**src/rtl/edge_freq_counter.sv**
```systemverilog
// Gated pulse counter: counts pulse_i over a programmable window of clock edges.
// The saturating result is held with valid_o until the consumer acknowledges it.
module edge_freq_counter #(
    parameter int unsigned CNT_WIDTH  = 32,
    parameter int unsigned GATE_WIDTH = 32
) (
    input  logic                  clock,
    input  logic                  reset,
    input  logic                  pulse_i,
    input  logic [GATE_WIDTH-1:0] gate_len_i,
    input  logic                  start_i,
    input  logic                  abort_i,
    input  logic                  ack_i,
    output logic [CNT_WIDTH-1:0]  count_o,
    output logic                  overflow_o,
    output logic                  valid_o,
    output logic                  busy_o
);

    typedef enum logic [1:0] {StIdle, StCount, StDone} state_e;

    state_e                state_q;
    logic [GATE_WIDTH-1:0] remain_q;
    logic [CNT_WIDTH-1:0]  cnt_q;
    logic                  ovf_q;

    logic [CNT_WIDTH-1:0]  cnt_next;
    logic                  ovf_next;

    // Saturating increment; an increment attempted at all-ones latches overflow.
    always_comb begin
        cnt_next = cnt_q;
        ovf_next = ovf_q;
        if (pulse_i) begin
            if (&cnt_q) begin
                ovf_next = 1'b1;
            end else begin
                cnt_next = cnt_q + CNT_WIDTH'(1);
            end
        end
    end

    always_ff @(posedge clock) begin
        if (reset) begin
            state_q    <= StIdle;
            remain_q   <= '0;
            cnt_q      <= '0;
            ovf_q      <= 1'b0;
            count_o    <= '0;
            overflow_o <= 1'b0;
            valid_o    <= 1'b0;
            busy_o     <= 1'b0;
        end else begin
            case (state_q)
                StIdle: begin
                    if (start_i) begin
                        cnt_q  <= '0;
                        ovf_q  <= 1'b0;
                        busy_o <= 1'b1;
                        if (gate_len_i == '0) begin
                            state_q    <= StDone;
                            count_o    <= '0;
                            overflow_o <= 1'b0;
                            valid_o    <= 1'b1;
                        end else begin
                            state_q  <= StCount;
                            remain_q <= gate_len_i;
                        end
                    end
                end
                StCount: begin
                    if (abort_i) begin
                        state_q <= StIdle;
                        valid_o <= 1'b0;
                        busy_o  <= 1'b0;
                    end else begin
                        cnt_q <= cnt_next;
                        ovf_q <= ovf_next;
                        // remain_q == 1 marks the last edge of the window, whose pulse counts.
                        if (remain_q == GATE_WIDTH'(1)) begin
                            state_q    <= StDone;
                            remain_q   <= '0;
                            count_o    <= cnt_next;
                            overflow_o <= ovf_next;
                            valid_o    <= 1'b1;
                        end else begin
                            remain_q <= remain_q - GATE_WIDTH'(1);
                        end
                    end
                end
                StDone: begin
                    if (abort_i || ack_i) begin
                        state_q <= StIdle;
                        valid_o <= 1'b0;
                        busy_o  <= 1'b0;
                    end
                end
                default: begin
                    state_q <= StIdle;
                    valid_o <= 1'b0;
                    busy_o  <= 1'b0;
                end
            endcase
        end
    end

endmodule

```
**config.mk**
```make
export PLATFORM = asap7
export DESIGN_NAME = edge_freq_counter
export DESIGN_NICKNAME = d
export VERILOG_FILES = /design/src/rtl/edge_freq_counter.sv
export SDC_FILE = /design/constraint.sdc
export NUM_CORES = 1
export LEC_CHECK = 0
export BUFFER_PORTS_ARGS = -buffer_cell BUFx2_ASAP7_75t_R
export CORE_UTILIZATION = 45
export CORNER = WC
export CTS_CLUSTER_SIZE = 10
export DETAILED_ROUTE_END_ITERATION = 7
export PLACE_DENSITY_LB_ADDON = 0.05
export SLEW_MARGIN = 20
export SYNTH_ARGS = -nofsm -noshare
export SYNTH_HDL_FRONTEND = slang
export SYNTH_SLANG_ARGS = --single-unit
```
**constraint.sdc**
```tcl
# times in ps, capacitances in fF
create_clock -name clock -period 1155 [get_ports clock]
set_input_delay 57.75 -clock clock [delete_from_list [all_inputs] [get_ports clock]]
set_output_delay 57.75 -clock clock [all_outputs]
set_load 1 [all_outputs]
```
==> key figures, run 1 <==
Timing
  • Hold Slack: 14.3 ps
  • Fmax: 1380 MHz
  • Setup TNS: 0 ps
  • Final hold vios: 0
  • Measured slew at the worst slew-check pin: 241 ps
  • Final clock skew: 7.28 ps
  • Final Cycle Share: 0.629
  • Slew Viols, Final: 0
  • Unrepaired setup endpoints after global routing: no
  • Post-layout min period: approximately 730 ps
  • Relative slew slack: 0.247
  • Final setup violation count: 0

Final layout
  • Area Growth Syn to Fin: 4.63%
  • Reg area: 29.7 µm²
  • Nets@finish: about 840
  • Multi-input logic area: 56.4 µm²
  • Most frequent cells in the layout: 102 x DFFHQNx1, 76 x BUFx2, 72 x INVx1, 61 x AO21x1
  • Number of fill cells in the layout: 1174
  • Inserted Diodes: 0
  • Share of cells above drive strength 1: 0.351
  • Final core utilization: 0.476
  • Commonest non-fill, non-tap cell in the layout: DFFHQNx1

Global route
  • Total GRT Usage: 0.0958
  • Vias in the first global route: just under 7000
  • Largest net degree at the start of global routing: 53
  • Global-route wire length before repair: between 3000 and 4000 µm
  • Gr ovfl total: 0

Logic synthesis
  • Adder-Cell Fraction of Synth Area: 0
  • Simple-Gate Fraction of Synth Area: 0.282
  • Post-synthesis cell type count: 44
  • Compound-cell area share of the yosys netlist: 0.255
  • Post-synthesis register bit count: 102
  • Syn_area_per_cell: approximately 0.12 µm²
  • Main combinational cell family by area after synthesis: simple AND/OR/NAND/NOR gates
  • Register area share after synthesis: 0.307
  • Main synth FF type: DFFHQNx1
  • Post-synthesis async set-or-reset flop share: 0
  • Post-synthesis cell count: 807
  • Post-synthesis xor/xnor area fraction: 0.0448
  • Synth Net Count: 845
  • Synth area leader: DFFHQNx1
  • Top cells by area, synth: DFFHQNx1 31%, OA21x2 6.0%, AO21x1 5.5%
  • Synthesized area: around 97 µm²
  • Top cell type's share of synthesized area: 0.307
  • Synth warn: 1

Worst setup path
  • Critical Path Start Type: flop
  • CP Capture Type: flop
  • Worst path arrival time: 810 ps
  • Critical Path RT: roughly 1200 ps
  • CP Class: reg -> reg
  • Worst reg2reg setup slack: 428 ps
  • Maximum fanout along the worst path: 26

Place
  • HPWL after detailed placement: 1570 µm
  • Routability Congestion: 0.574
  • # port buffers: 72

Drt
  • Via count: around 7300
  • Final ANT Viol Nets: 0
  • Initial DRC count: 125
  • Routed len/inst: between 2 and 2.5 µm
  • DRC: 0
  • Detailed Routing Iterations Pass 1: 4
  • Wirelength, routed: approximately 2200 µm
  • Via density: 7.98

Flow run
  • MaxCap Viol Count: 0

Floorplanning
  • Core ar.: 213 µm²
  • Die width: 16.7 µm
  • Die Area: 278 µm²
  • Starting Density: 0.455
  • Rows: 54
  • Number of top-level pins: 73
  • Die H: roughly 17 µm

Min path
  • Worst hold path type: in -> reg

Power
  • Max VDD drop: 0.000854 V
  • Power Density: 2430 mW/mm²
  • Lkg Pwr: 1270 nW

Run status
  • Status: finished, final reports clean

CTS
  • CTS tree: done
  • Clock latency on the worst-skew pair: about 100 ps
  • Post-CTS sizing: 0
  • Num CTS Buffers: 9
  • Deepest clock path buffer count: 2
  • CTS root buffer: BUFx4
  • H-tree depth: 3
  • Sink Count: 102
  • CTS clk-pin slew, worst paths: approximately 46 ps
  • Setup Fix Bufs, Post-CTS: 0
[per-stage QoR]
step | instances | setup slack (ps) | power (mW) | area (µm²)
2_1_floorplan | 807 | 652 | 0.178 | 97.0
3_3_place_gp | 899 | 447 | 0.182 | 98.3
3_5_place_dp | 899 | 432 | 0.182 | 98.3
4_1_cts | 916 | 425 | 0.246 | 101
5_1_grt | 918 | 390 | 0.254 | 102
6_report | 918 | 428 | 0.246 | 102
[metal layers]
layer	track usage	wire length (µm)
M3	0.180	1020
M5	0.0231	53
M4	0.0265	194
M6	0	0
M7	0	0
M2	0.240	970
[sequential cells by signal, indices dropped and copies added, names as in the netlist]
register and cells:
remain_q 32, cnt_q 32, count_o 32, overflow_o 1, valid_o 1, ovf_q 1
state_q 2, busy_o 1
[worst max-delay path, stage by stage (launching register included)]
cell and delay [ps]:
DFFHQNx1 151, INVx1 61, OR3x1 89, NAND2x1 64, OA211x2 111, BUFx2 115, OR2x2 61, OA211x2 39
[path summary, 6_finish.rpt]
| kind | startpoint | to | cells past startpoint |
|---|---|---|---|
| max reg2reg | state_q[1] | count_o[13] | 7 |
| min reg2reg | valid_o | valid_o | 1 |
| max | state_q[1] | count_o[13] | 7 |
| min | gate_len_i[3] | remain_q[3] | 4 |
[power by group]
group	internal (mW)	switching, mW	total, mW
logic	0.0330	0.0421	0.0760
registers	0.0949	0.00901	0.104
clock network	0.0369	0.0292	0.0662
total	0.165	0.0803	0.246
[synth_stat cells, types with 23 or more instances]
cell	count
OR4x1	28
AND3x1	28
INVx1	73
BUFx2	73
OR3x1	29
NAND2x1	39
OA21x2	57
NOR2x1	57
DFFHQNx1	102
AND2x2	23
OA211x2	37
AO21x1	61
[kinds of logic after synthesis]
logic type,Yosys count
AND/OR/NAND/NOR,286
XOR/XNOR,27
flip-flops,102
buffers and inverters,168
AO/OA/AOI/OAI,224
[final cells by class]
cell class              instances  area share
flip-flops and latches        102       0.293
clock buffers                  15      0.0263
repair buffers                 81      0.0606
clock inverters                 1    0.000718
well taps                     108      0.0310
inverters                      74      0.0323
multi-input cells             537       0.556
[timing repair]
| item | in CTS | in global routing |
|---|---|---|
| endpoints found under the setup margin | 0 | 0 |
| hold buffers | 1 | 0 |
| hold endpoints to repair | 1 | 0 |
Power figures use the tool's default switching activity.
==> run 2: changes to the inputs <==
Settings changed: ABC_AREA from default to 1.
Clock period 1155 ps to 610 ps, I/O delays scaled along.
==> run 2 against run 1 <==
Compared with the run above:
- first-iteration DRC count down 25%
- highest routed layer unchanged
- maximum frequency increased by 44%
- critical path type unchanged
- hold slack got worse by 8.9 ps
- synthesized cell count grew 3.8%
- register-to-register slack worse by 320 ps
==> key figures, run 2 <==
Run status
  • Status: finished, final reports clean

Logic synthesis
  • Cell with the most instances after synthesis: DFFHQNx1
  • Post-synthesis xor/xnor area fraction: 0.0475
  • Post-synthesis register bit count: 102
  • Post-synth top cells: 102 x DFFHQNx1, 97 x NOR2x1, 96 x AOI21x1
  • Simple-Gate Fraction of Synth Area: 0.281
  • Compound-cell area share of the yosys netlist: 0.300
  • Main synth FF type: DFFHQNx1
  • Main combinational cell family by area after synthesis: compound AO/OA/AOI/OAI gates
  • Adder-Cell Fraction of Synth Area: 0
  • Post-synthesis async set-or-reset flop share: 0
  • Top cells by area, synth: DFFHQNx1 29%, AOI21x1 11%, NOR2x1 8.4%
  • Register area share after synthesis: 0.294
  • Synth area leader: DFFHQNx1
  • Post-synthesis cell type count: 34
  • Post-synthesis cell count: 838
  • Synthesized area: 101 µm²
  • Synth Net Count: ~880
  • Synth warn: 1
  • Syn_area_per_cell: between 0.1 and 0.15 µm²
  • Top cell type's share of synthesized area: 0.294

Worst setup path
  • CP Capture Type: flop
  • Critical Path RT: 702 ps
  • Worst path arrival time: between 500 and 600 ps
  • Maximum fanout along the worst path: 26
  • Worst reg2reg setup slack: 106 ps
  • Critical Path Start Type: flop
  • CP Class: reg -> reg

Power
  • Max VDD drop: 0.00117 V
  • Lkg Pwr: 1210 nW
  • Power Density: 4270 mW/mm²
  • Final Power: 472 µW

Flow run
  • MaxCap Viol Count: 0

CTS
  • CTS root buffer: BUFx4
  • CTS clk-pin slew, worst paths: 46 ps
  • CTS tree: done
  • Num CTS Buffers: 9
  • Sink Count: between 100 and 150
  • H-tree depth: 3
  • Deepest clock path buffer count: 2
  • Clock latency on the worst-skew pair: slightly below 100 ps

Drt
  • Detailed Routing Iterations Pass 1: 4
  • M4 wire len: 82 µm
  • DRC: 0
  • Final ANT Viol Nets: 0
  • Wirelength, routed: 2020 µm
  • Via count: 6959
  • Via density: 6.79
  • Routed len/inst: 1.97 µm
  • M3 WL post-DR: about 1100 µm
  • Initial DRC count: 94
  • WL M2: 795 µm

Final layout
  • Number of fill cells in the layout: 1243
  • Regs by FF count: cnt_q (32), count_o (32), remain_q (32)
  • Share of cells above drive strength 1: 0.244
  • Multi-input logic area: 63.6 µm²
  • Final Instance Count excl. Fillers: 1025
  • Reg area: 29.7 µm²
  • Inserted Diodes: 0
  • Nets@finish: 950
  • Final core utilization: 0.498
  • Final instance area: between 100 and 150 µm²
  • Most frequent cells in the layout: 102 x DFFHQNx1, 102 x BUFx2, 97 x NOR2x1, 96 x AOI21x1, 93 x NAND2x1
  • Area Growth Syn to Fin: 9.16%

Global route
  • Vias in the first global route: 6954
  • Global-route wire length before repair: 3290 µm
  • Gr ovfl total: 0
  • Largest net degree at the start of global routing: 52
  • Total GRT Usage: 0.0872

Place
  • Routability Congestion: 0.565
  • # port buffers: 72
  • HPWL after detailed placement: ~1500 µm
  • # placed instances: roughly 990
  • Placed Area: about 110 µm²
  • Worst slack at placement: 113 ps

Floorplanning
  • Die width: 17.0 µm
  • Die Area: 289 µm²
  • Starting Density: 0.456
  • Rows: 55
  • Die H: ~17 µm
  • Number of top-level pins: 73
  • Core ar.: between 200 and 250 µm²

Timing
  • Final hold vios: 0
  • Hold Slack: roughly 5.4 ps
  • Fmax: 1980 MHz
  • Unrepaired setup endpoints after global routing: no
  • Measured slew at the worst slew-check pin: 221 ps
  • Final setup violation count: 0
  • Final clock skew: 8.11 ps
  • Post-layout min period: 504 ps
  • Final Worst Setup Slack: 106 ps
  • Slew Viols, Final: 0
  • Final Cycle Share: 0.827
  • Setup TNS: 0 ps
  • Relative slew slack: 0.310

Min path
  • Worst hold path type: in -> reg
[run 2: timing repair]
item | 4_1_cts | 5_1_grt
endpoints found under the hold margin | 20 | 1
resized for setup | 0 | 0
hold buffers | 22 | 1
setup buffers | 0 | 0
[run 2: worst max-delay path: stages (launching register included)]
cell      delay [ps]
DFFHQNx1         115
NOR2x1            46
NAND2x1           38
NOR2x2            32
NAND2x2           28
NOR2x2            27
NAND3x2           91
INVx1             55
OAI21x1           41
AOI21x1           20
[run 2: layout make-up]
| type | count | share of cell area |
|---|---|---|
| well taps | 110 | 0.0290 |
| clock buffers | 13 | 0.0187 |
| multi-input cells | 606 | 0.575 |
| repair buffers | 107 | 0.0719 |
| clock inverters | 1 | 0.000660 |
| flip-flops and latches | 102 | 0.269 |
| inverters | 86 | 0.0352 |
[run 2: power breakdown]
group	switching, mW	internal (mW)	leakage, nW	total [mW]
clock network	0.0523	0.0538	40.9	0.106
registers	0.0182	0.186	277	0.204
logic	0.0935	0.0673	889	0.162
total	0.164	0.307	1210	0.472
[run 2: per-layer routing]
metal	vias up	global-route usage	part of all wire
M1	2886	-	-
M2	3812	0.182	0.39
M3	209	0.199	0.54
M4	52	0.0170	0.041
M5	0	0.0209	0.025
M6	0	0	0
M7	-	0	0
[run 2: final timing paths]
kind | startpoint | endpoint | cells past startpoint
worst max-delay path | cnt_q[4] | cnt_q[19] | 9
worst min-delay path | abort_i | valid_o | 4
worst max register to register | cnt_q[4] | cnt_q[19] | 9
worst min register to register | valid_o | valid_o | 1
[run 2: cells by family (layout without fill, tap and decap cells)]
| kind of cell | after synthesis | after routing |
|---|---|---|
| simple gates | 294 | 294 |
| compound gates | 282 | 282 |
| buf+inv | 130 | 207 |
| flops | 102 | 102 |
| xor+xnor | 30 | 30 |
==> run 3: changes to the inputs <==
Settings changed: ABC_AREA 1 to 0.
Clock period 610 ps to 525 ps, I/O delays scaled along.
==> run 3 against run 2 <==
Compared with the run above:
- critical path depth shrank 3
- cell area down 3.3%
- clock-buffer cell count is 2 higher
- highest routed layer unchanged
- critical endpoint is now count_o[14]
- utilization is 0.31 points higher
- worst setup slack got worse by 91 ps
==> key figures, run 3 (synthesized netlist as in run 1, its figures left out) <==
Power
  • Lkg Pwr: 1360 nW
  • Power Density: roughly 4800 mW/mm²
  • Max VDD drop: 0.00145 V

Final layout
  • Regs by FF count: cnt_q (32), count_o (32), remain_q (32)
  • Inserted Diodes: 0
  • Commonest non-fill, non-tap cell in the layout: BUFx2
  • Number of fill cells in the layout: 1163
  • Most frequent cells in the layout: 158 x BUFx2, 102 x DFFHQNx1, 72 x INVx1, 61 x AO21x1
  • Nets@finish: 930
  • Share of cells above drive strength 1: 0.413
  • Area Growth Syn to Fin: 10.1%
  • Final Instance Count excl. Fillers: ~1000

Global route
  • Vias in the first global route: 7231
  • Global-route wire length before repair: 3630 µm
  • Gr ovfl total: 0
  • Total GRT Usage: 0.0996
  • Largest net degree at the start of global routing: 54

Worst setup path
  • Crit path largest cell delay: 123 ps
  • Slowest-stage cell, CP: OR5x1
  • Worst Setup SP: cnt_q[11]
  • CP Class: reg -> reg
  • Critical Path Sink: count_o[14]
  • RR Endpoint: count_o[14]
  • Worst reg2reg setup slack: about 15 ps
  • Worst path arrival time: just under 600 ps
  • Critical Path Start Type: flop
  • R2r worst-path depth: 6
  • Reg2Reg Launch Point: cnt_q[11]
  • CP Capture Type: flop
  • Maximum fanout along the worst path: 9
  • Crit-path cells: OR4x2 -> OR3x1 -> OR5x1 -> BUFx2 -> OAI21x1 -> OA211x2
  • Critical Path RT: between 600 and 700 ps

Floorplanning
  • Starting Density: 0.455
  • Core ar.: about 210 µm²
  • Die width: 16.7 µm
  • Die H: 16.7 µm
  • Rows: 54
  • Die Area: around 280 µm²
  • Number of top-level pins: 73

CTS
  • Clock latency on the worst-skew pair: 97 ps
  • H-tree depth: 3
  • CTS root buffer: BUFx4
  • CTS clk-pin slew, worst paths: ~45 ps
  • Post-CTS sizing: 0
  • Setup Fix Bufs, Post-CTS: 0
  • CTS tree: done
  • Hold_buf cts: 25
  • Deepest clock path buffer count: 2
  • Num CTS Buffers: 9
  • Sink Count: around 100

Place
  • Routability Congestion: just under 0.6
  • HPWL after detailed placement: 1660 µm
  • Worst slack at placement: 22.3 ps
  • # port buffers: just over 70
  • # placed instances: roughly 960

Timing
  • Post-layout min period: slightly above 500 ps
  • Final hold vios: 0
  • Final Worst Setup Slack: 14.6 ps
  • Final setup violation count: 0
  • Measured slew at the worst slew-check pin: 155 ps
  • Setup TNS: 0 ps
  • Final Cycle Share: 0.972
  • Unrepaired setup endpoints after global routing: no
  • Final clock skew: 7.55 ps
  • Fmax: 1960 MHz
  • Relative slew slack: 0.515
  • Slew Viols, Final: 0

Drt
  • Initial DRC count: 125
  • DRC: 0
  • Routed len/inst: 2.31 µm
  • Via count: 7695
  • Via density: 7.66
  • Detailed Routing Iterations Pass 1: 4
  • Wirelength, routed: 2320 µm
  • Final ANT Viol Nets: 0

Run status
  • Status: finished, final reports clean

Flow run
  • MaxCap Viol Count: 0

Min path
  • Worst hold path type: in -> reg
## run 3: cell count changes in the layout (fill, tap and decap cells not counted), sizes merged, moves of 18 or more
cell	delta
AO21	-30
AOI21	-84
OR3	+25
NAND2	-59
OR2	+18
OA211	+37
BUF	+63
NAND3	-20
OA21	+40
OAI21	-47
NOR2	-45
OR4	+34
## run 3: layout make-up
cell class,instances,area (µm²),area share
multi-input combinational,537,56.4,0.528
sequential,102,29.7,0.278
timing repair buffer,168,12.7,0.119
inverter,74,3.28,0.0307
tap,108,3.15,0.0295
clock buffer,15,1.53,0.0143
## run 3: metal layers
| metal | vias up | routed length, µm | track usage |
|---|---|---|---|
| M1 | 3007 | - | - |
| M2 | 4192 | 980 | 0.246 |
| M3 | 448 | 1100 | 0.194 |
| M4 | 48 | 186 | 0.0225 |
| M5 | 0 | 56 | 0.0237 |
| M6 | 0 | 0 | 0 |
| M7 | - | 0 | 0 |
## run 3: where the power goes
part           leakage (nW)  internal [mW]  switching, mW
clock network          24.3         0.0379         0.0583
registers               268          0.209         0.0134
logic                  1070         0.0846          0.105
total                  1360          0.331          0.177
## run 3: worst min path at each step
stage,depth (start not counted),startpoint,to
after detailed placement,3,gate_len_i[7],remain_q[7]
after floorplan,2,gate_len_i[7],remain_q[7]
after CTS,4,abort_i,busy_o
after global placement,3,gate_len_i[7],remain_q[7]
final,4,start_i,busy_o
after global routing,4,start_i,busy_o
## run 3: worst max-delay path, delay by kind of cell, from the launching register on
kind            cells  cell delay, ps
compound gates      2              61
flops               1              94
simple gates        3             276
buf+inv             1              57
## run 3: stage by stage
step                      hold WS (ps)  instance area, µm²  total power [mW]  utilization
after floorplan                   45.1                97.0             0.389            -
final                             7.76                 107             0.509        0.501
after global routing             0.214                 107             0.526        0.501
after global placement            78.6                 103             0.415        0.484
after CTS                         2.15                 107             0.509        0.500
after detailed placement          79.8                 103             0.416        0.484
